$ cat src/rtl/morse_seq_pkg.sv
// morse_seq_pkg: shared state type, code field layout and Morse unit lengths
package morse_seq_pkg;
    typedef enum logic [2:0] {IDLE, ARM, MARK, SPACE, CGAP, WGAP, HOLD} state_t;
    localparam int LEN_MSB = 7;
    localparam int LEN_LSB = 5;
    localparam int PAT_W = 5;
    localparam int DIT_U = 1;
    localparam int DAH_U = 3;
    localparam int EGAP_U = 1;
    localparam int CGAP_U = 2;
    localparam int WGAP_U = 4;
endpackage

$ cat src/rtl/morse_msg_sequencer.sv
// morse_msg_sequencer: memory-keyer playback of coded characters, paced by the dit strobe
// Define FARNSWORTH_EN to stretch character/word gaps by farns_extra_i units.
module morse_msg_sequencer
    import morse_seq_pkg::*;
#(
    parameter int HOLDOFF_UNITS = 7,
    parameter int CNT_W = 4
) (
    input  logic       clk_i,
    input  logic       rstn_i,
    input  logic       tick_i,
    input  logic       char_valid_i,
    input  logic [7:0] char_data_i,
    output logic       char_ready_o,
    input  logic       manual_active_i,
    input  logic [3:0] farns_extra_i,
    output logic       key_o,
    output logic       busy_o,
    output logic       aborted_o,
    output logic       code_err_o
);
    // Wide enough for the longest stretched word gap (4 + 2*15).
    localparam int CW = (CNT_W < 6) ? 6 : CNT_W;
    state_t state;
    logic [CW-1:0] cnt;
    logic [PAT_W-1:0] sr;
    logic [2:0] rem;
    logic run;
    logic [2:0] len;
    logic [CW-1:0] cgap_n;
    logic [CW-1:0] wgap_n;
    assign len = char_data_i[LEN_MSB:LEN_LSB];
    assign busy_o = state != IDLE;
    assign char_ready_o = run && state == IDLE && !manual_active_i;
`ifdef FARNSWORTH_EN
    logic [3:0] fx;
    always_ff @(posedge clk_i or negedge rstn_i) begin
        if (!rstn_i)
            fx <= '0;
        else if (char_valid_i && char_ready_o)
            fx <= farns_extra_i;
    end
    assign cgap_n = CW'(CGAP_U) + CW'(fx);
    assign wgap_n = CW'(WGAP_U) + CW'({fx, 1'b0});
`else
    logic unused_farns;
    assign unused_farns = ^farns_extra_i;
    assign cgap_n = CW'(CGAP_U);
    assign wgap_n = CW'(WGAP_U);
`endif
    always_ff @(posedge clk_i or negedge rstn_i) begin
        if (!rstn_i) begin
            state <= IDLE;
            cnt <= '0;
            sr <= '0;
            rem <= '0;
            run <= 1'b0;
            key_o <= 1'b0;
            aborted_o <= 1'b0;
            code_err_o <= 1'b0;
        end else begin
            run <= 1'b1;
            aborted_o <= 1'b0;
            code_err_o <= 1'b0;
            if (manual_active_i && state != IDLE && state != HOLD) begin
                state <= HOLD;
                cnt <= CW'(HOLDOFF_UNITS);
                sr <= '0;
                rem <= '0;
                key_o <= 1'b0;
                aborted_o <= 1'b1;
            end else begin
                case (state)
                    IDLE: begin
                        if (manual_active_i) begin
                            state <= HOLD;
                            cnt <= CW'(HOLDOFF_UNITS);
                        end else if (char_valid_i && run) begin
                            if (len > 3'd5) begin
                                code_err_o <= 1'b1;
                            end else begin
                                sr <= char_data_i[PAT_W-1:0];
                                rem <= len;
                                state <= ARM;
                            end
                        end
                    end
                    ARM: begin
                        if (tick_i && rem == 3'd0) begin
                            state <= WGAP;
                            cnt <= wgap_n;
                        end else if (tick_i) begin
                            state <= MARK;
                            key_o <= 1'b1;
                            cnt <= sr[0] ? CW'(DAH_U) : CW'(DIT_U);
                        end
                    end
                    MARK: begin
                        if (tick_i && cnt <= CW'(1)) begin
                            state <= SPACE;
                            key_o <= 1'b0;
                            cnt <= CW'(EGAP_U);
                        end else if (tick_i) begin
                            cnt <= cnt - CW'(1);
                        end
                    end
                    SPACE: begin
                        if (tick_i && cnt <= CW'(1) && rem > 3'd1) begin
                            state <= MARK;
                            key_o <= 1'b1;
                            sr <= sr >> 1;
                            rem <= rem - 3'd1;
                            cnt <= sr[1] ? CW'(DAH_U) : CW'(DIT_U);
                        end else if (tick_i && cnt <= CW'(1)) begin
                            state <= CGAP;
                            sr <= '0;
                            rem <= '0;
                            cnt <= cgap_n;
                        end else if (tick_i) begin
                            cnt <= cnt - CW'(1);
                        end
                    end
                    CGAP, WGAP: begin
                        if (tick_i && cnt <= CW'(1)) begin
                            state <= IDLE;
                            cnt <= '0;
                        end else if (tick_i) begin
                            cnt <= cnt - CW'(1);
                        end
                    end
                    HOLD: begin
                        if (manual_active_i) begin
                            cnt <= CW'(HOLDOFF_UNITS);
                        end else if (tick_i && cnt <= CW'(1)) begin
                            state <= IDLE;
                            cnt <= '0;
                        end else if (tick_i) begin
                            cnt <= cnt - CW'(1);
                        end
                    end
                    default: state <= IDLE;
                endcase
            end
        end
    end
endmodule

$ cat config.mk
export PLATFORM = asap7
export DESIGN_NAME = morse_msg_sequencer
export DESIGN_NICKNAME = d
export VERILOG_FILES = /design/src/rtl/morse_seq_pkg.sv /design/src/rtl/morse_msg_sequencer.sv
export SDC_FILE = /design/constraint.sdc
export NUM_CORES = 1
export LEC_CHECK = 0
export BUFFER_PORTS_ARGS = -buffer_cell BUFx3_ASAP7_75t_R
export CAP_MARGIN = 5
export CORE_ASPECT_RATIO = 0.6
export CORE_UTILIZATION = 40
export CORNER = BC
export DETAILED_ROUTE_END_ITERATION = 8
export PLACE_DENSITY = 0.7
export SLEW_MARGIN = 20
export SYNTH_ARGS = -nofsm -noshare
export SYNTH_HDL_FRONTEND = slang
export SYNTH_SLANG_ARGS = --single-unit
$ cat constraint.sdc
# times in ps, capacitances in fF
create_clock -name clk_i -period 330 [get_ports clk_i]
set_input_delay 49.5 -clock clk_i [delete_from_list [all_inputs] [get_ports clk_i]]
set_output_delay 49.5 -clock clk_i [all_outputs]
set_load 2 [all_outputs]
==> summary.md, run 1 <==
| Metric | Value |
|---|---|
| HPWL after detailed placement | 360.1 um |
| Most numerous cell types in the synthesized netlist | DFFASRHQNx1_ASAP7_75t_R, INVx1_ASAP7_75t_R, AO21x1_ASAP7_75t_R |
| Maximum number of buffers from clock root to sink | 2 |
| Kind of end point of the critical path | flip-flop |
| Setup total negative slack | 0 ps |
| List of cells traversed by the critical path | INVx3, AND3x2, AND2x4, OR3x1, INVx1, AO22x2 |
| Die Width | 11.82 um |
| Worst setup slack after placement | 79.48 ps |
| Resize count post-CTS | 0 |
| CP peak stage delay | 85 ps |
| Area contributors post-synth | DFFASRHQNx1_ASAP7_75t_R, AO21x1_ASAP7_75t_R, AND3x1_ASAP7_75t_R |
| Part of the Yosys area used for sequential elements | 0.3440 |
| H-Tree Depth | 1 |
| Residual DRC | 0 |
| Iter 0 DRT Violations | 63 |
| Max VDD drop | 0.006470 V |
| Number of global-route vias before repair | 1573 |
| Antenna Cells | 0 |
| Measured slew at the worst slew-check pin | 95.86 ps |
| Fmax | between 3000 and 4000 MHz |
| Hold/Removal Path Class | input port to asynchronous set/reset pin |
| Number of register bits inferred by synthesis | 21 |
| NumNets Final | 233 |
| Start point of the critical path | state[1] |
| Clock tree from TritonCTS | built |
| Cell leakage power | roughly 14 nW |
| Postcts setup bufs | 0 |
| Overflow left after global routing | 0 |
| Final standard cell utilization of the core | 0.4762 |
| Count of cells along the worst register-to-register path | 6 |
| Count of filler cells inserted in the layout | 291 |
| Mean cell area of the mapped netlist | 0.1285 um^2 |
| Initial standard-cell utilization of the core | 0.4175 |
| Max_slew headroom | 0.7004 |
| Share of cells above drive strength 1 | 0.2558 |
| Final critical-path required period | 257.1 ps |
| Main combinational cell family by area after synthesis | compound AO/OA/AOI/OAI gates |
| Data arrival time of the critical path | 285 ps |
| Worst Hold Slack | 11.14 ps |
| Post-synthesis instance area | 23.14 um^2 |
| GRT Total Usage | 0.06787 |
| GPL Wtd Cong | 0.5467 |
| Reg-to-reg slack, setup | 73 ps |
| Number of max-cap violations | 0 |
| CTS Hold Buffers Added | 0 |
| Worst Setup Path Type | flip-flop to flip-flop |
| Row Count | 21 |
| Most instantiated flip-flop cell in the synthesis netlist | DFFASRHQNx1_ASAP7_75t_R |
| Result of the run | finished, final reports clean |
| Die height | 7.891 um |
| Full die area | 93.26 um^2 |
| Source-to-sink clock delay at the later pin of the worst-skew pair | about 38 ps |
| Final Skew | around 3.6 ps |
| WL final | 491 um |
| Area share of the largest cell type after synthesis | 0.3440 |
| Pin count of the biggest net entering global routing | 22 |
| Adder-cell area share of the yosys netlist | 0 |
| Area growth from synthesis to layout | 14.05% |
| Yosys cell types | 38 |
| Part of the cycle the worst path needs | 0.7791 |
| Setup repair after global routing missed its margin | false |
| R2R Path Start | state[1] |
| Post-synthesis compound-gate area fraction | 0.2754 |
| Critical-path cell with the highest stage delay | DFFASRHQNx1_ASAP7_75t_R |
| Clock-pin slew on the worst setup and hold paths | approximately 31 ps |
| Final count of hold timing violations | 0 |
| Placeable core region | 55.42 um^2 |
| Cell taking the most area after synthesis | DFFASRHQNx1_ASAP7_75t_R |
| Simple-gate portion of the synthesized area | 0.2710 |
| Data required time at the worst endpoint | ~360 ps |
| Final worst setup slack | ~73 ps |
| Number of routed nets with antenna violations | 0 |
| Final count of pins violating max slew | 0 |
| Post-synth ARST share | 1.000 |
| Number of input and output port buffers inserted | 17 |
| Final count of negative-setup-slack endpoints | 0 |
| Vias after detailed routing | 1807 |
| Element type at the critical path start | flip-flop |
| Maximum fanout encountered on the critical timing path | 15 |
| Cts bufs inserted | 3 |
| First-pass GRT wire length | 781 um |
| Clock Root Buffer | BUFx2_ASAP7_75t_R |
| Yosys Warn Count | 1 |
| Sinks on Clock Net | 21 |
| Avg Vias per Cell | 7.031 |
| Cells after synthesis | 180 |
| Top Ports | 22 |
| Pwr/cell area | around 23000 nW/um^2 |
| Post-detailed-route wirelength per cell | between 1.5 and 2 um |
| Xor/xnor cell area share of the yosys netlist | 0.01386 |
| End of the worst register-to-register path | rem[0] |
| Number of optimization iterations in the first detailed-route pass | 4 |
cell families (layout without fill, tap and decap cells):
family                    after synthesis  count (layout)
and+or+nand+nor                        66              66
AOI/OAI and AO/OA                      56              56
buffers and inverters                  34              48
DFF                                    21              21
xor gates and xnor gates                2               2
other                                   1              22
placed cells by master, fill, tap and decap left out, types with 2 or more instances in the layout:
cell,netlist,routed
OA211x2_ASAP7_75t_R,2,2
AOI21x1_ASAP7_75t_R,9,9
AND4x1_ASAP7_75t_R,5,5
OR4x1_ASAP7_75t_R,2,2
NOR2x1_ASAP7_75t_R,4,4
BUFx2_ASAP7_75t_R,3,3
OR5x1_ASAP7_75t_R,2,2
OR3x1_ASAP7_75t_R,11,11
BUFx3_ASAP7_75t_R,1,19
AND3x1_ASAP7_75t_R,14,14
AO32x1_ASAP7_75t_R,9,9
OA21x2_ASAP7_75t_R,4,4
INVx2_ASAP7_75t_R,3,3
AND2x4_ASAP7_75t_R,4,4
DFFASRHQNx1_ASAP7_75t_R,21,21
AO21x2_ASAP7_75t_R,2,2
INVx1_ASAP7_75t_R,21,21
TIEHIx1_ASAP7_75t_R,1,22
NAND2x1_ASAP7_75t_R,13,13
AND2x2_ASAP7_75t_R,8,8
OAI21x1_ASAP7_75t_R,6,6
AO21x1_ASAP7_75t_R,16,16
worst max-delay path: cells and delay by family (launching register included):
family / cells / cell delay [ps]
flip-flops: 1 / 85
AO/OA/AOI/OAI: 1 / 25
AND/OR/NAND/NOR: 3 / 81
buffers and inverters: 2 / 54
worst max-delay path by stage:
stage                  end  slack [ps]  cells past startpoint
global placement    rem[0]          80                      6
floorplan           rem[0]         134                      7
CTS                 rem[0]          77                      6
detailed placement  rem[0]          79                      6
finish              rem[0]          73                      6
global route        rem[0]          65                      6
state kept, by name (all words and copies together), names as in the netlist:
name and count:
cnt 6, sr 5, rem 3, state 3
aborted_o 1, code_err_o 1, key_o 1, run 1
area by class of cell:
class                      count  area [um^2]  area share
timing repair buffer          19        1.662     0.06298
sequential                    21        7.961      0.3017
multi-input combinational    124        12.96      0.4912
inverter                      25        1.166     0.04420
tap                           42        1.225     0.04641
clock buffer                   4       0.4520     0.01713
tie                           22       0.9623     0.03646
where the power goes:
part	switching (mW)	internal, mW	total (mW)	leakage (nW)
registers	0.0372	0.128	0.165	2.35
clock network	0.0345	0.0330	0.0675	0.359
logic	0.204	0.170	0.374	10.8
total	0.276	0.331	0.607	13.5
per-layer routing:
metal  up-vias  track usage  routed length, um
M7           -            0                  0
M6           0            0                  0
M5           0     0.009039                  4
M4           5      0.03590                 69
M3         144       0.1126                203
M2         971       0.1760                213
M1         687            -                  -
per-stage QoR:
stage / power (mW) / cells / instance area (um^2)
floorplan: 0.5159 / 201 / 24.06
global placement: 0.5356 / 253 / 25.94
detailed placement: 0.5385 / 253 / 25.94
CTS: 0.6042 / 257 / 26.39
global route: 0.6274 / 257 / 26.39
finish: 0.6068 / 257 / 26.39
Note: power is estimated with default switching activity, not from simulation.
==> run 2: changes to the inputs <==
- clock period: 330 -> 260 ps (I/O delays scaled with it)
==> run 2 against run 1 <==
Core utilization rose by 0.47 points. Critical path depth did not move. Register-to-register slack got worse by 59 ps. Total power rose by 28%. Count of clock-buffer cells in the layout did not move. Die area did not move. Clock power rose by 23%. Clock skew fell by 0.21 ps. First-iteration DRC count fell by 1.6%. Final cell count rose by 1.2%. Sequential share of layout area fell by 0.30 points. Critical path type unchanged. Critical endpoint unchanged. Largest cell class unchanged. Largest power group unchanged.
==> summary.md, run 2 (synthesis results as in run 1) <==
| Metric | Value |
|---|---|
| Final Skew | 3.419 ps (-0.2105 ps) |
| Largest registers | cnt (6), sr (5) |
| Antenna Cells | 0 (unchanged) |
| Number of global-route vias before repair | 1649 (+4.8%) |
| Final count of pins violating max slew | 0 (unchanged) |
| Maximum fanout encountered on the critical timing path | 10 (-5) |
| Hold/Removal Path Class | input port to asynchronous set/reset pin |
| Overflow left after global routing | 0 (unchanged) |
| Result of the run | finished, final reports clean |
| Data arrival time of the critical path | 271 ps (-15 ps) |
| Source-to-sink clock delay at the later pin of the worst-skew pair | 36 ps (about the same) |
| Max_slew headroom | 0.7764 (+0.07600) |
| Max VDD drop | 0.007726 V (+19%) |
| Number of routed nets with antenna violations | 0 (unchanged) |
| Clock Root Buffer | BUFx2_ASAP7_75t_R |
| Sinks on Clock Net | 21 (unchanged) |
| H-Tree Depth | 1 (unchanged) |
| Die height | 7.891 um (unchanged) |
| HPWL after detailed placement | 371.8 um (+3.2%) |
| CTS Hold Buffers Added | 0 (unchanged) |
| Worst Setup Path Type | flip-flop to flip-flop |
| Area growth from synthesis to layout | 15.19% |
| Total M4 wirelength after detailed routing | 69 um (unchanged) |
| Data required time at the worst endpoint | 285 ps (-74 ps) |
| First-pass GRT wire length | 798 um (+2.2%) |
| Cts bufs inserted | 3 (unchanged) |
| List of cells traversed by the critical path | INVx3, AND3x2, AND2x4, OR3x1, INVx1, AO22x2 |
| Full die area | 93.26 um^2 (unchanged) |
| Avg Vias per Cell | 7.027 (about the same) |
| Maximum number of buffers from clock root to sink | 2 (unchanged) |
| Clock-pin slew on the worst setup and hold paths | 28 ps (-3 ps) |
| Row Count | 21 (unchanged) |
| Post-detailed-route wirelength per cell | 1.873 um (-2.0%) |
| WL final | 487 um (-0.81%) |
| GRT Total Usage | 0.06742 (-0.0004491) |
| Cell leakage power | 13.77 nW (+1.9%) |
| Postcts setup bufs | 0 (unchanged) |
| Number of input and output port buffers inserted | 17 (unchanged) |
| Final critical-path required period | 246.0 ps (-11.11 ps) |
| Final count of negative-setup-slack endpoints | 0 (unchanged) |
| Cell count after placement | 256 (+1.2%) |
| Measured slew at the worst slew-check pin | 71.54 ps (-24.32 ps) |
| Residual DRC | 0 (unchanged) |
| Placeable core region | 55.42 um^2 (unchanged) |
| Clock tree from TritonCTS | built |
| M3 Routed Length | 202 um (-0.49%) |
| Share of cells above drive strength 1 | 0.2661 (+0.01024) |
| Iter 0 DRT Violations | 62 (-1.6%) |
| Number of optimization iterations in the first detailed-route pass | 3 (-1) |
| Element type at the critical path start | flip-flop |
| Part of the cycle the worst path needs | 0.9461 (+0.1670) |
| Setup repair after global routing missed its margin | false |
| Resize count post-CTS | 0 (unchanged) |
| Pin count of the biggest net entering global routing | 22 (unchanged) |
| Die Width | 11.82 um (unchanged) |
| Detailed-routing wirelength on M2 | 211 um (-0.94%) |
| Setup total negative slack | 0 ps (unchanged) |
| Kind of end point of the critical path | flip-flop |
| Top Ports | 22 (unchanged) |
| Number of max-cap violations | 0 (unchanged) |
| GPL Wtd Cong | 0.5341 (-2.3%) |
| Commonest non-fill, non-tap cells in the layout | TIEHIx1_ASAP7_75t_R, BUFx3_ASAP7_75t_R, INVx1_ASAP7_75t_R, DFFASRHQNx1_ASAP7_75t_R, AO21x1_ASAP7_75t_R |
| NumNets Final | 236 (+1.3%) |
| Final count of hold timing violations | 0 (unchanged) |
| Pwr/cell area | 29160 nW/um^2 (+27%) |
| Register ranked first by flip-flop count | cnt |
| Count of filler cells inserted in the layout | 300 (+3.1%) |
| Fmax | 4065 MHz (+4.5%) |
| Filler-free cell count of the finished design | 260 (+1.2%) |
| CP peak stage delay | 74 ps (-12 ps) |
| Critical-path cell with the highest stage delay | DFFASRHQNx1_ASAP7_75t_R |
| Largest register FFs | 6 (unchanged) |
| Initial standard-cell utilization of the core | 0.4175 (unchanged) |
| Vias after detailed routing | 1827 (+1.1%) |
[run 2: changes by cell type in the layout (fill, tap and decap cells not counted)]
cell               delta
BUFx3_ASAP7_75t_R     +3
[run 2: metal layers]
metal | vias up | GRT usage | share of wire
M1 | 693 | - | -
M6 | 0 | 0 | 0
M4 | 5 | 0.02452 | 0.14
M7 | - | 0 | 0
M2 | 991 | 0.1802 | 0.43
M5 | 0 | 0.009039 | 0.0082
M3 | 138 | 0.1161 | 0.41
[run 2: where the power goes]
group | total, mW | internal [mW] | switching (mW)
Combinational | 0.486 | 0.223 | 0.264
Sequential | 0.208 | 0.162 | 0.0451
Clock | 0.0831 | 0.0419 | 0.0413
Total | 0.777 | 0.427 | 0.350
[run 2: final cells by class]
type	instances	area (um^2)	share of cell area
tie cells	22	0.9623	0.03611
repair buffers	22	1.925	0.07221
well taps	42	1.225	0.04595
multi-input cells	124	12.96	0.4863
inverters	25	1.166	0.04376
flip-flops and latches	21	7.961	0.2987
clock buffers	4	0.4520	0.01696
[run 2: final timing paths]
path,endpoint,slack [ps],cells after the start,startpoint
setup reg to reg,rem[0],14,6,state[1]
setup / recovery,rem[0],14,6,state[1]
hold / removal,cnt[0],2,1,rstn_i
hold reg to reg,cnt[5],38,1,cnt[5]
max in group asynchronous,cnt[3],244,1,rstn_i
min in group clk_i,code_err_o,8,2,char_valid_i
[run 2: critical path: cells and delay by family, from the launching register on]
kind | cells | cell delay (ps)
and+or+nand+nor | 3 | 80
DFF | 1 | 74
buffers and inverters | 2 | 52
AOI/OAI and AO/OA | 1 | 25
[run 2: through the flow]
| stage | worst slack, ps | area, um^2 | hold WS, ps | util | total power, mW |
|---|---|---|---|---|---|
| floorplan | 63.62 | 24.06 | 22.10 | - | 0.6548 |
| global placement | 24.13 | 26.20 | 36.81 | 0.4728 | 0.6903 |
| detailed placement | 24.12 | 26.20 | 38.28 | 0.4728 | 0.6930 |
| CTS | 21.19 | 26.65 | 3.365 | 0.4809 | 0.7745 |
| global route | 12.13 | 26.65 | 1.789 | 0.4809 | 0.8033 |
| finish | 14.01 | 26.65 | 1.798 | 0.4809 | 0.7772 |
==> run 3: changes to the inputs <==
- HOLD_SLACK_MARGIN: unset -> 5.0
==> run 3 against run 2 <==
Total power hardly changed. Non-clock buffer count is 1 higher. Sequential power hardly changed. Fmax is 0.61% higher. Global-route usage stayed put. Wire length is 0.21% higher. Core utilization is 0.13 points higher. Critical path depth stayed put. Flip-flop and latch count stayed put. Via count is 1.1% higher. Die area stayed put. Largest power group unchanged.
==> summary.md, run 3 (synthesis results as in run 1) <==
| Metric | Value |
|---|---|
| Result of the run | finished, final reports clean |
| Top Family by Delay on Critical Path | simple AND/OR/NAND/NOR gates |
| Element type at the critical path start | flip-flop |
| Final Skew | 3.378 ps (-0.04080 ps) |
| Kind of end point of the critical path | flip-flop |
| Buf+Inv Stages, Crit Path | 2 (unchanged) |
| Layer with the highest usage after global routing | M2 |
| First-pass GRT wire length | 798 um (unchanged) |
| Register ranked first by flip-flop count | cnt |
| Cts bufs inserted | 3 (unchanged) |
| Proportion of power drawn by the clock network | 0.107 (about the same) |
| Max VDD drop | 0.007721 V (about the same) |
| Final critical-path required period | 244.5 ps (-1.490 ps) |
| Pin count of the biggest net entering global routing | 22 (unchanged) |
| HPWL after detailed placement | 371.8 um (unchanged) |
| NetSw | 0.3498 mW (-0.18%) |
| Sinks on Clock Net | 21 (unchanged) |
| M3 Routed Length | 201 um (-0.50%) |
| Hold/Removal Path Class | input port to flip-flop |
| Combinational share of power | 0.626 (about the same) |
| Final worst setup slack | 15.50 ps (+1.490 ps) |
| R2R Path Start | state[1] |
| Data required time at the worst endpoint | 285 ps (about the same) |
| Largest registers | cnt (6), sr (5) |
| Fmax | 4090 MHz (+0.61%) |
| Antenna Cells | 0 (unchanged) |
| Final count of hold timing violations | 0 (unchanged) |
| Clock tree from TritonCTS | built |
| Number of routed nets with antenna violations | 0 (unchanged) |
| Reg-to-reg slack, setup | 16 ps (about the same) |
| M4 capacity usage during global routing | 0.02496 (+0.0004378) |
| Source-to-sink clock delay at the later pin of the worst-skew pair | 36 ps (about the same) |
| Number of input and output port buffers inserted | 17 (unchanged) |
| GPL Wtd Cong | 0.5341 (unchanged) |
| Worst Hold Slack | 7.894 ps (+6.097 ps) |
| Hold-critical path endpoint | code_err_o |
| Die height | 7.891 um (unchanged) |
| GRT Total Usage | 0.06742 (unchanged) |
| Critical-path cell with the highest stage delay | DFFASRHQNx1_ASAP7_75t_R |
| Setup repair after global routing missed its margin | false |
| Resize count post-CTS | 0 (unchanged) |
| Initial standard-cell utilization of the core | 0.4175 (unchanged) |
| Top Ports | 22 (unchanged) |
| Start point of the critical path | state[1] |
| Sequential share of power | 0.267 (about the same) |
| Number of stages on the worst hold path | 2 |
| End of the worst register-to-register path | rem[0] |
| Maximum number of buffers from clock root to sink | 2 (unchanged) |
| Placement Cell Area | 26.20 um^2 (unchanged) |
| Largest register FFs | 6 (unchanged) |
| Part of the cycle the worst path needs | 0.9404 (-0.005730) |
| Pwr/cell area | 29070 nW/um^2 (-0.33%) |
| M2 track utilization from global routing | 0.1798 (-0.0003953) |
| Count of cells along the worst register-to-register path | 6 (unchanged) |
| Post-detailed-route wirelength per cell | 1.870 um (-0.18%) |
| Clock Root Buffer | BUFx2_ASAP7_75t_R |
| Residual DRC | 0 (unchanged) |
| Data arrival time of the critical path | 269 ps (-2 ps) |
| Detailed-routing wirelength on M2 | 214 um (+1.4%) |
| Commonest non-fill, non-tap cells in the layout | TIEHIx1_ASAP7_75t_R, BUFx3_ASAP7_75t_R, INVx1_ASAP7_75t_R, DFFASRHQNx1_ASAP7_75t_R, AO21x1_ASAP7_75t_R |
| Setup total negative slack | 0 ps (unchanged) |
| Share of cells above drive strength 1 | 0.2694 (+0.003351) |
| Overflow left after global routing | 0 (unchanged) |
| Die Width | 11.82 um (unchanged) |
| M3 Resource Use GR | 0.1161 (unchanged) |
| Full die area | 93.26 um^2 (unchanged) |
| CP peak stage delay | 73 ps (about the same) |
| Number of max-cap violations | 0 (unchanged) |
| NumNets Final | 237 (+0.42%) |
| WL final | 488 um (+0.21%) |
| Cell leakage power | 13.82 nW (+0.32%) |
| Maximum fanout encountered on the critical timing path | 10 (unchanged) |
| Area growth from synthesis to layout | 15.50% |
| Iter 0 DRT Violations | 74 (+19%) |
| List of cells traversed by the critical path | INVx3, AND3x2, AND2x4, OR3x1, INVx1, AO22x2 |
| Number of global-route vias before repair | 1652 (+0.18%) |
| Avg Vias per Cell | 7.077 (+0.71%) |
| Measured slew at the worst slew-check pin | 70.48 ps (-1.063 ps) |
| Row Count | 21 (unchanged) |
| Hold Path Origin | char_valid_i |
| Final count of pins violating max slew | 0 (unchanged) |
| Max_slew headroom | 0.7798 (+0.003322) |
| Worst Setup Path Type | flip-flop to flip-flop |
| Share of total power consumed by net switching | 0.4502 (-0.0005484) |
| Internal power | 0.4271 mW (about the same) |
| Number of optimization iterations in the first detailed-route pass | 4 (+1) |
| Total M4 wirelength after detailed routing | 67 um (-2.9%) |
| Vias after detailed routing | 1847 (+1.1%) |
| Final design instance area without fill | 26.73 um^2 (+0.27%) |
| Worst setup slack after placement | 24.12 ps (unchanged) |
| Clock-pin slew on the worst setup and hold paths | 30 ps (+2 ps) |
| H-Tree Depth | 1 (unchanged) |
| Final count of negative-setup-slack endpoints | 0 (unchanged) |
| Placeable core region | 55.42 um^2 (unchanged) |
run 3: cell types whose count changed in the layout (fill, tap and decap cells not counted), sizes merged:
cell / delta
BUF: +1
run 3: how the worst max path moves through the flow:
stage | to | slack, ps | cells past startpoint
3_3_place_gp | rem[0] | 24 | 6
2_1_floorplan | rem[0] | 64 | 7
3_5_place_dp | rem[0] | 24 | 6
4_1_cts | rem[0] | 21 | 6
5_1_grt | rem[0] | 12 | 6
6_report | rem[0] | 16 | 6
run 3: power groups by stage:
stage	Sequential, mW	Clock, mW	Combinational (mW)
after floorplan	0.196	0	0.459
after global placement	0.210	0	0.480
after detailed placement	0.211	0	0.482
after CTS	0.208	0.0834	0.484
after global routing	0.210	0.0863	0.507
final	0.207	0.0830	0.487
run 3: worst register-to-register path, stage by stage, from the launching register on:
cell                     delay [ps]
DFFASRHQNx1_ASAP7_75t_R          73
INVx3_ASAP7_75t_R                22
AND3x2_ASAP7_75t_R               23
AND2x4_ASAP7_75t_R               16
OR3x1_ASAP7_75t_R                43
INVx1_ASAP7_75t_R                32
AO22x2_ASAP7_75t_R               25
run 3: routing by layer:
metal  up-vias  part of all wire
M1         695                 -
M2        1003              0.44
M3         144              0.41
M4           5              0.14
M5           0            0.0082
M6           0                 0
M7           -                 0
run 3: cell type report:
type,count,area (um^2)
well taps,42,1.225
fillers,300,28.69
multi-input cells,124,12.96
repair buffers,23,1.997
tie cells,22,0.9623
clock buffers,4,0.4520
inverters,25,1.166
flip-flops and latches,21,7.961
run 3: metrics by stage:
stage                 util  power, mW  std cells
floorplan                -     0.6548        201
global placement    0.4728     0.6903        256
detailed placement  0.4728     0.6930        256
CTS                 0.4822     0.7749        261
global route        0.4822     0.8036        261
finish              0.4822     0.7768        261
run 3: repair_timing:
action,4_1_cts,5_1_grt
hold endpoints to repair,20,0
setup buffers,0,0
hold buffers,1,0
setup endpoints to repair,0,0
